===== config.mk =====
export PLATFORM = ihp-sg13g2
export DESIGN_NAME = angle_sequencer_flat
export DESIGN_NICKNAME = d
export VERILOG_FILES = /design/src/rtl/angle_sequencer_if.sv /design/src/rtl/angle_sequencer.sv /design/src/flat_wrapper.sv
export SDC_FILE = /design/constraint.sdc
export NUM_CORES = 1
export LEC_CHECK = 0
export BUFFER_PORTS_ARGS = -buffer_cell sg13g2_buf_2
export CORE_MARGIN = 18
export CORE_UTILIZATION = 52
export DETAILED_ROUTE_END_ITERATION = 7
export PLACE_DENSITY = 0.77
export SYNTH_ARGS = -nofsm -noshare
export SYNTH_HDL_FRONTEND = slang
export SYNTH_SLANG_ARGS = --single-unit

===== constraint.sdc =====
create_clock -name clk -period 1.4 [get_ports clk]
set_input_delay 0.42 -clock clk [delete_from_list [all_inputs] [get_ports clk]]
set_output_delay 0.42 -clock clk [all_outputs]
set_load 0.01 [all_outputs]

===== src/rtl/angle_sequencer_if.sv =====
// Control/status bundle between the angle sequencer and its host:
// run/step requests in, modulator angle/shoot and status pulses out.
interface angle_sequencer_if;
  logic        enable;
  logic [11:0] step_in;
  logic        step_load;
  logic [11:0] angle;
  logic        shoot;
  logic        wrap;
  logic        step_ack;

  modport master (
    output enable, step_in, step_load,
    input  angle, shoot, wrap, step_ack
  );

  modport slave (
    input  enable, step_in, step_load,
    output angle, shoot, wrap, step_ack
  );
endinterface


===== src/rtl/angle_sequencer.sv =====
// Periodic fire-strobe generator that advances a 12-bit modulator angle by a
// programmable step once per period, holding it steady around each shoot pulse.
module angle_sequencer #(
  parameter int PERIOD     = 200,
  parameter int SHOOT_LEN  = 50,
  parameter int STEP_RESET = 10
) (
  input  logic               clk,
  input  logic               reset,
  angle_sequencer_if.slave   bus
);

  localparam int CNT_W = (PERIOD > 2) ? $clog2(PERIOD) : 1;
  localparam logic [CNT_W-1:0] CNT_LAST  = CNT_W'(PERIOD - 1);
  localparam logic [CNT_W-1:0] SHOOT_END = CNT_W'(SHOOT_LEN);
  localparam logic [CNT_W-1:0] CNT_ONE   = CNT_W'(1);

  localparam logic [1:0] IDLE  = 2'd0;
  localparam logic [1:0] SETUP = 2'd1;
  localparam logic [1:0] SHOOT = 2'd2;
  localparam logic [1:0] GAP   = 2'd3;

  logic [1:0]       state_q;
  logic [CNT_W-1:0] cnt_q;
  logic [11:0]      angle_q;
  logic [11:0]      step_q;
  logic             first_q;
  logic             shoot_q;
  logic             wrap_q;
  logic             step_ack_q;
  logic [12:0]      sum;

  // Bit 12 is the carry out of the 12-bit angle accumulator.
  assign sum = {1'b0, angle_q} + {1'b0, step_q};

  // NOTE: reset is synchronous and active-low; every register, including the
  // step and first-SETUP flag, is explicitly returned to a known value.
  always_ff @(posedge clk) begin
    if (!reset) begin
      state_q    <= IDLE;
      cnt_q      <= '0;
      angle_q    <= '0;
      step_q     <= 12'(STEP_RESET);
      first_q    <= 1'b1;
      shoot_q    <= 1'b0;
      wrap_q     <= 1'b0;
      step_ack_q <= 1'b0;
    end else begin
      // NOTE: non-blocking assignments everywhere here so every register sees
      // the pre-edge value of its peers, e.g. SETUP uses the old step_q even
      // when step_load lands on the same edge.
      step_ack_q <= bus.step_load;
      if (bus.step_load) begin
        step_q <= bus.step_in;
      end

      wrap_q <= 1'b0;
      // shoot trails the SHOOT state by one cycle, giving the angle a full
      // cycle to settle before the modulator fires.
      shoot_q <= (state_q == SHOOT);

      case (state_q)
        IDLE: begin
          if (bus.enable) begin
            state_q <= SETUP;
            cnt_q   <= '0;
          end
        end

        SETUP: begin
          if (!first_q) begin
            angle_q <= sum[11:0];
            wrap_q  <= sum[12];
          end
          first_q <= 1'b0;
          state_q <= SHOOT;
          cnt_q   <= CNT_ONE;
        end

        SHOOT: begin
          cnt_q <= cnt_q + CNT_ONE;
          if (cnt_q == SHOOT_END) begin
            state_q <= GAP;
          end
        end

        GAP: begin
          if (cnt_q == CNT_LAST) begin
            cnt_q   <= '0;
            state_q <= bus.enable ? SETUP : IDLE;
          end else begin
            cnt_q <= cnt_q + CNT_ONE;
          end
        end

        default: begin
          state_q <= IDLE;
          cnt_q   <= '0;
        end
      endcase
    end
  end

  assign bus.angle    = angle_q;
  assign bus.shoot    = shoot_q;
  assign bus.wrap     = wrap_q;
  assign bus.step_ack = step_ack_q;

endmodule


===== src/flat_wrapper.sv =====
// flat-port wrapper written by rule: the top's interface ports become plain ports
module angle_sequencer_flat 
#(
  parameter int PERIOD     = 200,
  parameter int SHOOT_LEN  = 50,
  parameter int STEP_RESET = 10
)
  (clk, reset, bus_enable, bus_step_in, bus_step_load, bus_angle, bus_shoot, bus_wrap, bus_step_ack);
  angle_sequencer_if bus_i ();
  input  logic clk;
  input  logic reset;
  input wire logic [$bits(bus_i.enable)-1:0] bus_enable;
  input wire logic [$bits(bus_i.step_in)-1:0] bus_step_in;
  input wire logic [$bits(bus_i.step_load)-1:0] bus_step_load;
  output wire logic [$bits(bus_i.angle)-1:0] bus_angle;
  output wire logic [$bits(bus_i.shoot)-1:0] bus_shoot;
  output wire logic [$bits(bus_i.wrap)-1:0] bus_wrap;
  output wire logic [$bits(bus_i.step_ack)-1:0] bus_step_ack;
  assign bus_i.enable = bus_enable;
  assign bus_i.step_in = bus_step_in;
  assign bus_i.step_load = bus_step_load;
  assign bus_angle = bus_i.angle;
  assign bus_shoot = bus_i.shoot;
  assign bus_wrap = bus_i.wrap;
  assign bus_step_ack = bus_i.step_ack;
  angle_sequencer #(.PERIOD(PERIOD), .SHOOT_LEN(SHOOT_LEN), .STEP_RESET(STEP_RESET)) u_core (.clk(clk), .reset(reset), .bus(bus_i));
endmodule

==> flow_summary.toml, run 1 <==
[logic_synthesis]
postSynthAreaPerCell_um2 = 15.9
synthCells = 245
ys_seq_area_frac = 0.477
yosysUniqueCellTypes = 30
ys_ff_latch = 38
ys.warnings.count = 1
syn_area_um2 = 3900
synth_ff_type = "dfrbpq_1"

[worst_setup_path]
rr_endpoint = "u_core.bus.angle[9]$_SDFFE_PN0P_"
critical_path_class = "reg -> reg"
reg2reg_depth = 9
cp.arrival_ns = 1.51
end_kind = "flop"
crit_fanout = 3
path_cells = "a21o_1, a221oi_1, o21ai_1, buf_1, a21oi_2, nand2b_2, a21oi_2, mux2_1, mux2_1"
max_stage_delay_ns = 0.20
r2r_start = "u_core.bus.angle[0]$_SDFFE_PN0P_"
critPathLaunchType = "flop"
required_ns = 1.50
ff2ff_setup_slack_ns = -0.008
crit_slowest_cell = "a221oi_1"

[pwr]
p_leak_uw = 0.172
ir_drop_v = 0.00826
power_density_nw_per_um2 = 460

[clock_tree]
clock-sinks = 38
cts_tree = "done"
cts_max_level = 3
cts_buffers = 9
cts-root-buf = "buf_4"
clk_path_buf_depth = 2
clkLatencyLatePin_ns = 0.22
clk_pin_slew_ns = 0.04

[timing]
rsz0062_at_grt = "yes"
drv_slew = 0
finalHoldViolCount = 0
finalSetupTns_ns = -0.00816
period_share = 1.01
fmax_mhz = 710
fin_skew_ns = 0.00470
drv_fanout = 0
relSlewSlack = 0.917
worst_slew_pin_slew_ns = 0.207
setup_ws_ns = -0.00816
setup_viol = 1
period_needed_ns = 1.41

[floorplan]
die_width_um = 123
pin_count = 31
fp.dieH_um = 123
rows = 22
dieArea_um2 = 15000
core_area_um2 = 7150
tap_cells = 0
start_util = 0.546

[global_routing]
grt_pass1_wl_um = 10800
grt_use_total = 0.0624
grt_use_metal3 = 0.0904
grt_pass1_vias = 1839
grt_max_degree = 9
antenna_found_initial = 0
metal4_usage = 0
grt_use_metal2 = 0.170
grt_busiest_layer = "Metal2"
overflow = 0

[finish]
final_common_cell = "tiehi"
antennaDiodeCount = 0
multiInputGateArea_um2 = 1920
nNetsFinal = 362
area_growth_pct = 22.1
seq_area_um2 = 1870
layout_common_cells = "tiehi, dfrbpq_1, buf_2, nor2_1, buf_1"
fillers = 365
drive_gt1_frac = 0.150

[placed_design]
io_buffers = 30
dp_slack_ns = -0.0214
hpwlAfterDp_um = 4970
gp_congestion = 0.466

[worst_hold_path]
holdCritStartpoint = "u_core.first_q$_SDFFE_PN1P_"
hold_depth = 2
min_to = "u_core.first_q$_SDFFE_PN1P_"
hp-class = "reg -> reg"

[routing]
wl_metal4_um = 94
antenna_left = 0
via_count = 1791
drc_errors = 0
routed_via_density = 5.18
wl_um = 6400
metal2_length_um = 3660
wire_per_inst_um = 18.5
first_iter_violations = 95
drt_first_pass_iters = 4
wl_metal3_um = 2650

[outcome]
outcome = "finished with violations"
violations = "setup timing"

[flow_run]
cap_violations = 0
[what timing repair did]
item / CTS / global route
endpoints found under the setup margin: 2 / 7
setup buffers: 1 / 4
hold buffers: 0 / 0
resized for setup: 1 / 6
pin swaps: 4 / 10
[through the flow]
step / total power, uW / util / instances / cell area, um2 / hold WS, ns
final: 2190 / 0.667 / 346 / 4760 / 0.315
after global routing: 2280 / 0.667 / 346 / 4760 / 0.348
after CTS: 2200 / 0.660 / 342 / 4720 / 0.323
after detailed placement: 1710 / 0.638 / 330 / 4560 / 0.309
after global placement: 1710 / 0.638 / 330 / 4560 / 0.296
after floorplan: 1660 / - / 282 / 4170 / 0.280
[worst max-delay path: cells and delay by family, from the launching register on]
kind,cells,cell delay (ns)
buffers and inverters,1,0.10
DFF,1,0.19
and+or+nand+nor,1,0.06
muxes,2,0.30
AOI/OAI and AO/OA,5,0.63
[power breakdown]
part	internal, uW	switching [uW]
Clock	240	250
Combinational	77.1	92.2
Sequential	1510	24.8
Total	1830	367
[layer usage]
layer | up-vias | share of wire
Metal5 | - | 0
Metal4 | 0 | 0.015
Metal3 | 19 | 0.41
Metal2 | 757 | 0.57
Metal1 | 1015 | -
[layout make-up]
| class | count | area share |
|---|---|---|
| Multi-Input combinational cell | 188 | 0.403 |
| Clock inverter | 2 | 0.00229 |
| Sequential cell | 38 | 0.392 |
| Clock buffer | 9 | 0.0274 |
| Timing Repair Buffer | 62 | 0.107 |
| Tie cell | 38 | 0.0579 |
| Inverter | 9 | 0.0103 |
[cell usage after synthesis (7+ instances only)]
library cell | number | area (um2)
nand2b_1 | 7 | 63.5
xnor2_1 | 7 | 102
nand3_1 | 11 | 99.8
dfrbpq_1 | 38 | 1860
and2_1 | 21 | 191
buf_1 | 7 | 50.8
o21ai_1 | 20 | 181
inv_1 | 9 | 49.0
nand2_1 | 25 | 181
a21oi_1 | 10 | 90.7
xor2_1 | 12 | 174
nor2_1 | 30 | 218
mux2_1 | 11 | 200
[worst max path at each step]
stage                                                 from                                 to  slack, ns
after global placement       u_core.step_q[0]$_SDFFE_PN0P_   u_core.bus.angle[9]$_SDFFE_PN0P_       0.05
after floorplan           u_core.bus.angle[0]$_SDFFE_PN0P_  u_core.bus.angle[11]$_SDFFE_PN0P_       0.03
after detailed placement     u_core.step_q[0]$_SDFFE_PN0P_   u_core.bus.angle[9]$_SDFFE_PN0P_      -0.02
after global routing      u_core.bus.angle[0]$_SDFFE_PN0P_   u_core.bus.angle[8]$_SDFFE_PN0P_      -0.10
after CTS                    u_core.step_q[0]$_SDFFE_PN0P_   u_core.bus.angle[9]$_SDFFE_PN0P_      -0.03
final                     u_core.bus.angle[0]$_SDFFE_PN0P_   u_core.bus.angle[9]$_SDFFE_PN0P_     -0.008
[registers in the layout, indices dropped and copies added (netlist names)]
register and cells:
u_core.step_q 12, u_core.cnt_q 8, u_core.bus.wrap 1, u_core.bus.step_ack 1
u_core.bus.angle 12, u_core.state_q 2, u_core.bus.shoot 1, u_core.first_q 1
[logic make-up (layout without fill, tap and decap cells)]
group                     after synthesis  after routing  synth area share
other                                   1             38           0.00186
and+or+nand+nor                       116            116             0.253
muxes                                  12             12            0.0563
buffers and inverters                  18             82            0.0330
DFF                                    38             38             0.477
AOI/OAI and AO/OA                      41             41             0.107
xor gates and xnor gates               19             19            0.0707
Power figures use the tool's default switching activity.
==> inputs of run 2 (changes only) <==
--- a/config.mk
+++ b/config.mk
@@ -10,6 +10,7 @@
 export CORE_UTILIZATION = 52
 export DETAILED_ROUTE_END_ITERATION = 7
 export PLACE_DENSITY = 0.77
+export SETUP_SLACK_MARGIN = 0.3
 export SYNTH_ARGS = -nofsm -noshare
 export SYNTH_HDL_FRONTEND = slang
 export SYNTH_SLANG_ARGS = --single-unit
==> run 2 against run 1 <==
Net effect: non-clock buffer count rose by 16; critical path type unchanged; critical endpoint is now u_core.bus.angle[5]$_SDFFE_PN0P_; the run still ends with setup timing unresolved; first-iteration DRC count fell by 25%; register-to-register slack barely moved; routed wire length rose by 13%.
==> flow_summary.toml, run 2 (synthesis results as in run 1) <==
[outcome]
outcome = "finished with violations"
violations = "setup timing"

[worst_setup_path]
path_cells = "a21o_1, a221oi_1, buf_1, buf_2, o21ai_1, a21oi_1, o21ai_1, xor2_1, a21oi_1, nand2b_1"
crit_fanout = 3
max_stage_delay_ns = 0.20
crit_family = "compound AO/OA/AOI/OAI gates"
end_kind = "flop"
crit_slowest_cell = "dfrbpq_2"
cp.arrival_ns = 1.53
critical_path_class = "reg -> reg"
critPathLaunchType = "flop"
path_buf_inv = 2
required_ns = 1.51

[timing]
setup_ws_ns = -0.0226
fin_skew_ns = 0.00739
holdWs_ns = 0.313
period_needed_ns = 1.42
drv_fanout = 0
finalHoldViolCount = 0
period_share = 1.02
worst_slew_pin_slew_ns = 0.245
relSlewSlack = 0.902
rsz0062_at_grt = "yes"
drv_slew = 0
finalSetupTns_ns = -0.0439
fmax_mhz = 703
setup_viol = 3

[flow_run]
cap_violations = 0

[finish]
drive_gt1_frac = 0.202
final_core_util = 0.697
nNetsFinal = 378
area_growth_pct = 27.8
final_common_cell = "buf_1"
layout_common_cells = "buf_1, buf_2, tiehi, nor2_1, dfrbpq_1"
antennaDiodeCount = 0
fin_area_um2 = 4980

[pwr]
power.internal_uw = 1880
switchingPower_uw = 391
p_leak_uw = 0.159
power_frac_clock = 0.240
ir_drop_v = 0.00483
combinationalPowerShare = 0.084
p_sw_frac = 0.172
seqPwrFrac = 0.676
power_density_nw_per_um2 = 456

[floorplan]
start_util = 0.546
core_area_um2 = 7150
tap_cells = 0
rows = 22
fp.dieH_um = 123
dieArea_um2 = 15000
die_width_um = 123
pin_count = 31

[worst_hold_path]
hp-class = "reg -> reg"

[routing]
drc_errors = 0
antenna_left = 0
drt_first_pass_iters = 4
routed_via_density = 5.31
first_iter_violations = 71
wire_per_inst_um = 19.7
via_count = 1947
wl_um = 7230

[clock_tree]
clkLatencyLatePin_ns = 0.23
clock-sinks = 38
cts-root-buf = "buf_4"
postCtsHoldBufs = 0
clk_path_buf_depth = 2
cts_tree = "done"
cts_max_level = 3
cts_buffers = 9
clk_pin_slew_ns = 0.05

[global_routing]
grt_pass1_vias = 1920
overflow = 0
antenna_found_initial = 0
grt_use_total = 0.0673
grt_max_degree = 9
grt_pass1_wl_um = 11500

[placed_design]
gp_congestion = 0.457
placed_area_um2 = 4590
io_buffers = 30
hpwlAfterDp_um = 5150
run 2: cell count changes in the layout (fill, tap and decap cells not counted), moves of 2 or more:
cell	delta
and2_2	+3
dfrbpq_2	+9
a21oi_1	+2
dfrbpq_1	-9
and2_1	-3
a21oi_2	-2
buf_2	+6
buf_1	+14
run 2: final timing paths:
kind	endpoint	slack [ns]	start	cells after the start
setup / recovery	u_core.bus.angle[5]$_SDFFE_PN0P_	-0.02	u_core.bus.angle[0]$_SDFFE_PN0P_	10
hold reg to reg	u_core.state_q[0]$_SDFFE_PN0P_	0.31	u_core.state_q[0]$_SDFFE_PN0P_	1
setup reg to reg	u_core.bus.angle[5]$_SDFFE_PN0P_	-0.02	u_core.bus.angle[0]$_SDFFE_PN0P_	10
hold / removal	u_core.state_q[0]$_SDFFE_PN0P_	0.31	u_core.state_q[0]$_SDFFE_PN0P_	1
run 2: power by group through the flow:
| stage | clock, uW | combinational [uW] | sequential (uW) |
|---|---|---|---|
| 2_1_floorplan | 0 | 113 | 1550 |
| 4_1_cts | 562 | 172 | 1540 |
| 5_1_grt | 609 | 214 | 1540 |
| 3_3_place_gp | 0 | 163 | 1550 |
| 3_5_place_dp | 0 | 167 | 1550 |
| 6_report | 544 | 191 | 1530 |
run 2: per-layer routing:
layer / share of wire / wire length [um] / vias up / GRT usage
Metal1: - / - / 1054 / -
Metal2: 0.58 / 4170 / 856 / 0.186
Metal3: 0.40 / 2870 / 37 / 0.0952
Metal4: 0.025 / 183 / 0 / 0
Metal5: 0 / 0 / - / 0
run 2: final cells by class:
cell class	count	area, um2
clock buffers	14	167
clock inverters	2	10.9
fillers	355	2160
inverters	9	49.0
multi-input cells	188	1940
flip-flops and latches	38	1880
tie cells	38	276
repair buffers	78	655
run 2: per-stage QoR:
stage	setup slack (ns)	total power, uW	instances
2_1_floorplan	0.0501	1660	282
3_3_place_gp	0.0125	1710	329
3_5_place_dp	-0.0484	1720	329
4_1_cts	0.0243	2270	352
5_1_grt	-0.136	2360	367
6_report	-0.0226	2270	367
run 2: timing repair:
action,in CTS,in global routing
setup buffers,7,15
gates cloned,0,0
setup endpoints to repair,17,22
pin swaps,16,12
resized for setup,9,15
run 2: worst reg2reg max path: cells and delay by family (launching register included):
kind | cells | stage delay [ns]
AO/OA/AOI/OAI | 6 | 0.68
flip-flops | 1 | 0.20
buffers and inverters | 2 | 0.18
XOR/XNOR | 1 | 0.15
AND/OR/NAND/NOR | 1 | 0.10
==> inputs of run 3 (changes only) <==
--- a/config.mk
+++ b/config.mk
@@ -10,6 +10,7 @@
 export CORE_UTILIZATION = 52
 export DETAILED_ROUTE_END_ITERATION = 7
 export PLACE_DENSITY = 0.77
+export RECOVER_POWER = 50
 export SETUP_SLACK_MARGIN = 0.3
 export SYNTH_ARGS = -nofsm -noshare
 export SYNTH_HDL_FRONTEND = slang
==> run 3 against run 2 <==
Net effect: the run still ends with setup timing unresolved; combinational power hardly changed; power about the same; final area fell by 0.51%; via count down 0.51%; clock skew barely moved; largest cell class unchanged.
==> flow_summary.toml, run 3 (synthesis results as in run 1) <==
[floorplan]
die_width_um = 123
rows = 22
pin_count = 31
tap_cells = 0
start_util = 0.546
dieArea_um2 = 15000
core_area_um2 = 7150
fp.dieH_um = 123

[pwr]
p_leak_uw = 0.159
power_density_nw_per_um2 = 457
power_frac_clock = 0.240
combinationalPowerShare = 0.084
ir_drop_v = 0.00481
switchingPower_uw = 390
p_sw_frac = 0.172
power.internal_uw = 1880
seqPwrFrac = 0.677

[routing]
first_iter_violations = 84
routed_via_density = 5.28
antenna_left = 0
via_count = 1937
drt_first_pass_iters = 4
wl_um = 7210
wire_per_inst_um = 19.7
drc_errors = 0

[finish]
layout_common_cells = "buf_1, tiehi, buf_2, nor2_1, dfrbpq_1"
final_core_util = 0.694
fillers = 361
final_common_cell = "buf_1"
area_growth_pct = 27.1
drive_gt1_frac = 0.177
antennaDiodeCount = 0
nNetsFinal = 378
seq_area_um2 = 1880
multiInputGateArea_um2 = 1930

[timing]
worst_slew_pin_slew_ns = 0.243
relSlewSlack = 0.903
drv_fanout = 0
finalHoldViolCount = 0
fmax_mhz = 703
fin_skew_ns = 0.00742
finalSetupTns_ns = -0.0424
drv_slew = 0
rsz0062_at_grt = "yes"
setup_viol = 3
setup_ws_ns = -0.0226
period_needed_ns = 1.42
holdWs_ns = 0.313
period_share = 1.02

[clock_tree]
cts_tree = "done"
clk_path_buf_depth = 2
clk_pin_slew_ns = 0.05
cts_buffers = 9
clkLatencyLatePin_ns = 0.23
cts-root-buf = "buf_4"
postCtsHoldBufs = 0
cts_max_level = 3
clock-sinks = 38

[worst_setup_path]
critPathLaunchType = "flop"
required_ns = 1.51
cp.arrival_ns = 1.53
critical_path_class = "reg -> reg"
crit_fanout = 3
end_kind = "flop"

[outcome]
violations = "setup timing"
outcome = "finished with violations"

[global_routing]
grt_pass1_vias = 1920
grt_max_degree = 9
overflow = 0
grt_pass1_wl_um = 11500
antenna_found_initial = 0
grt_use_total = 0.0673

[placed_design]
io_buffers = 30
dp_slack_ns = -0.0484
hpwlAfterDp_um = 5150
gp_congestion = 0.457

[worst_hold_path]
hp-class = "reg -> reg"

[flow_run]
cap_violations = 0
==> run 3: through the flow <==
stage	instances	power (uW)	area, um2
after floorplan	282	1660	4190
final	367	2270	4960
after detailed placement	329	1720	4590
after global routing	367	2360	4960
after global placement	329	1710	4590
after CTS	352	2270	4840
==> run 3: power groups by stage <==
stage | sequential, uW | clock [uW] | combinational, uW
after floorplan | 1550 | 0 | 113
final | 1530 | 544 | 189
after global routing | 1540 | 609 | 212
after CTS | 1540 | 562 | 172
after detailed placement | 1550 | 0 | 167
after global placement | 1550 | 0 | 163
==> run 3: critical path: stages, from the launching register on <==
cell      delay, ns
dfrbpq_2       0.20
a21o_1         0.12
a221oi_1       0.09
buf_1          0.10
buf_2          0.08
o21ai_1        0.17
a21oi_1        0.11
o21ai_1        0.11
xor2_1         0.15
a21oi_1        0.08
nand2b_1       0.10
==> run 3: path summary, 6_finish.rpt <==
kind / slack (ns) / from / to / depth (start not counted)
setup reg to reg: -0.02 / u_core.bus.angle[0]$_SDFFE_PN0P_ / u_core.bus.angle[5]$_SDFFE_PN0P_ / 10
setup / recovery: -0.02 / u_core.bus.angle[0]$_SDFFE_PN0P_ / u_core.bus.angle[5]$_SDFFE_PN0P_ / 10
hold reg to reg: 0.31 / u_core.state_q[0]$_SDFFE_PN0P_ / u_core.state_q[0]$_SDFFE_PN0P_ / 1
hold / removal: 0.31 / u_core.state_q[0]$_SDFFE_PN0P_ / u_core.state_q[0]$_SDFFE_PN0P_ / 1
==> run 3: layout make-up <==
| cell class | instances | share of cell area |
|---|---|---|
| clock buffers | 14 | 0.0337 |
| clock inverters | 2 | 0.00220 |
| inverters | 9 | 0.00988 |
| multi-input cells | 188 | 0.389 |
| flip-flops and latches | 38 | 0.380 |
| tie cells | 38 | 0.0556 |
| repair buffers | 78 | 0.130 |
==> run 3: layer usage <==
| metal | vias up | track usage | part of all wire | wire length (um) |
|---|---|---|---|---|
| Metal5 | - | 0 | 0 | 0 |
| Metal4 | 0 | 0 | 0.026 | 189 |
| Metal3 | 40 | 0.0952 | 0.40 | 2860 |
| Metal2 | 842 | 0.186 | 0.58 | 4160 |
| Metal1 | 1055 | - | - | - |
==> run 3: what timing repair did <==
item                                    CTS  global route
endpoints found under the setup margin   17            22
hold endpoints to repair                  0             0
pin swaps                                16            12
setup buffers                             7            15
resized for setup                         9            15
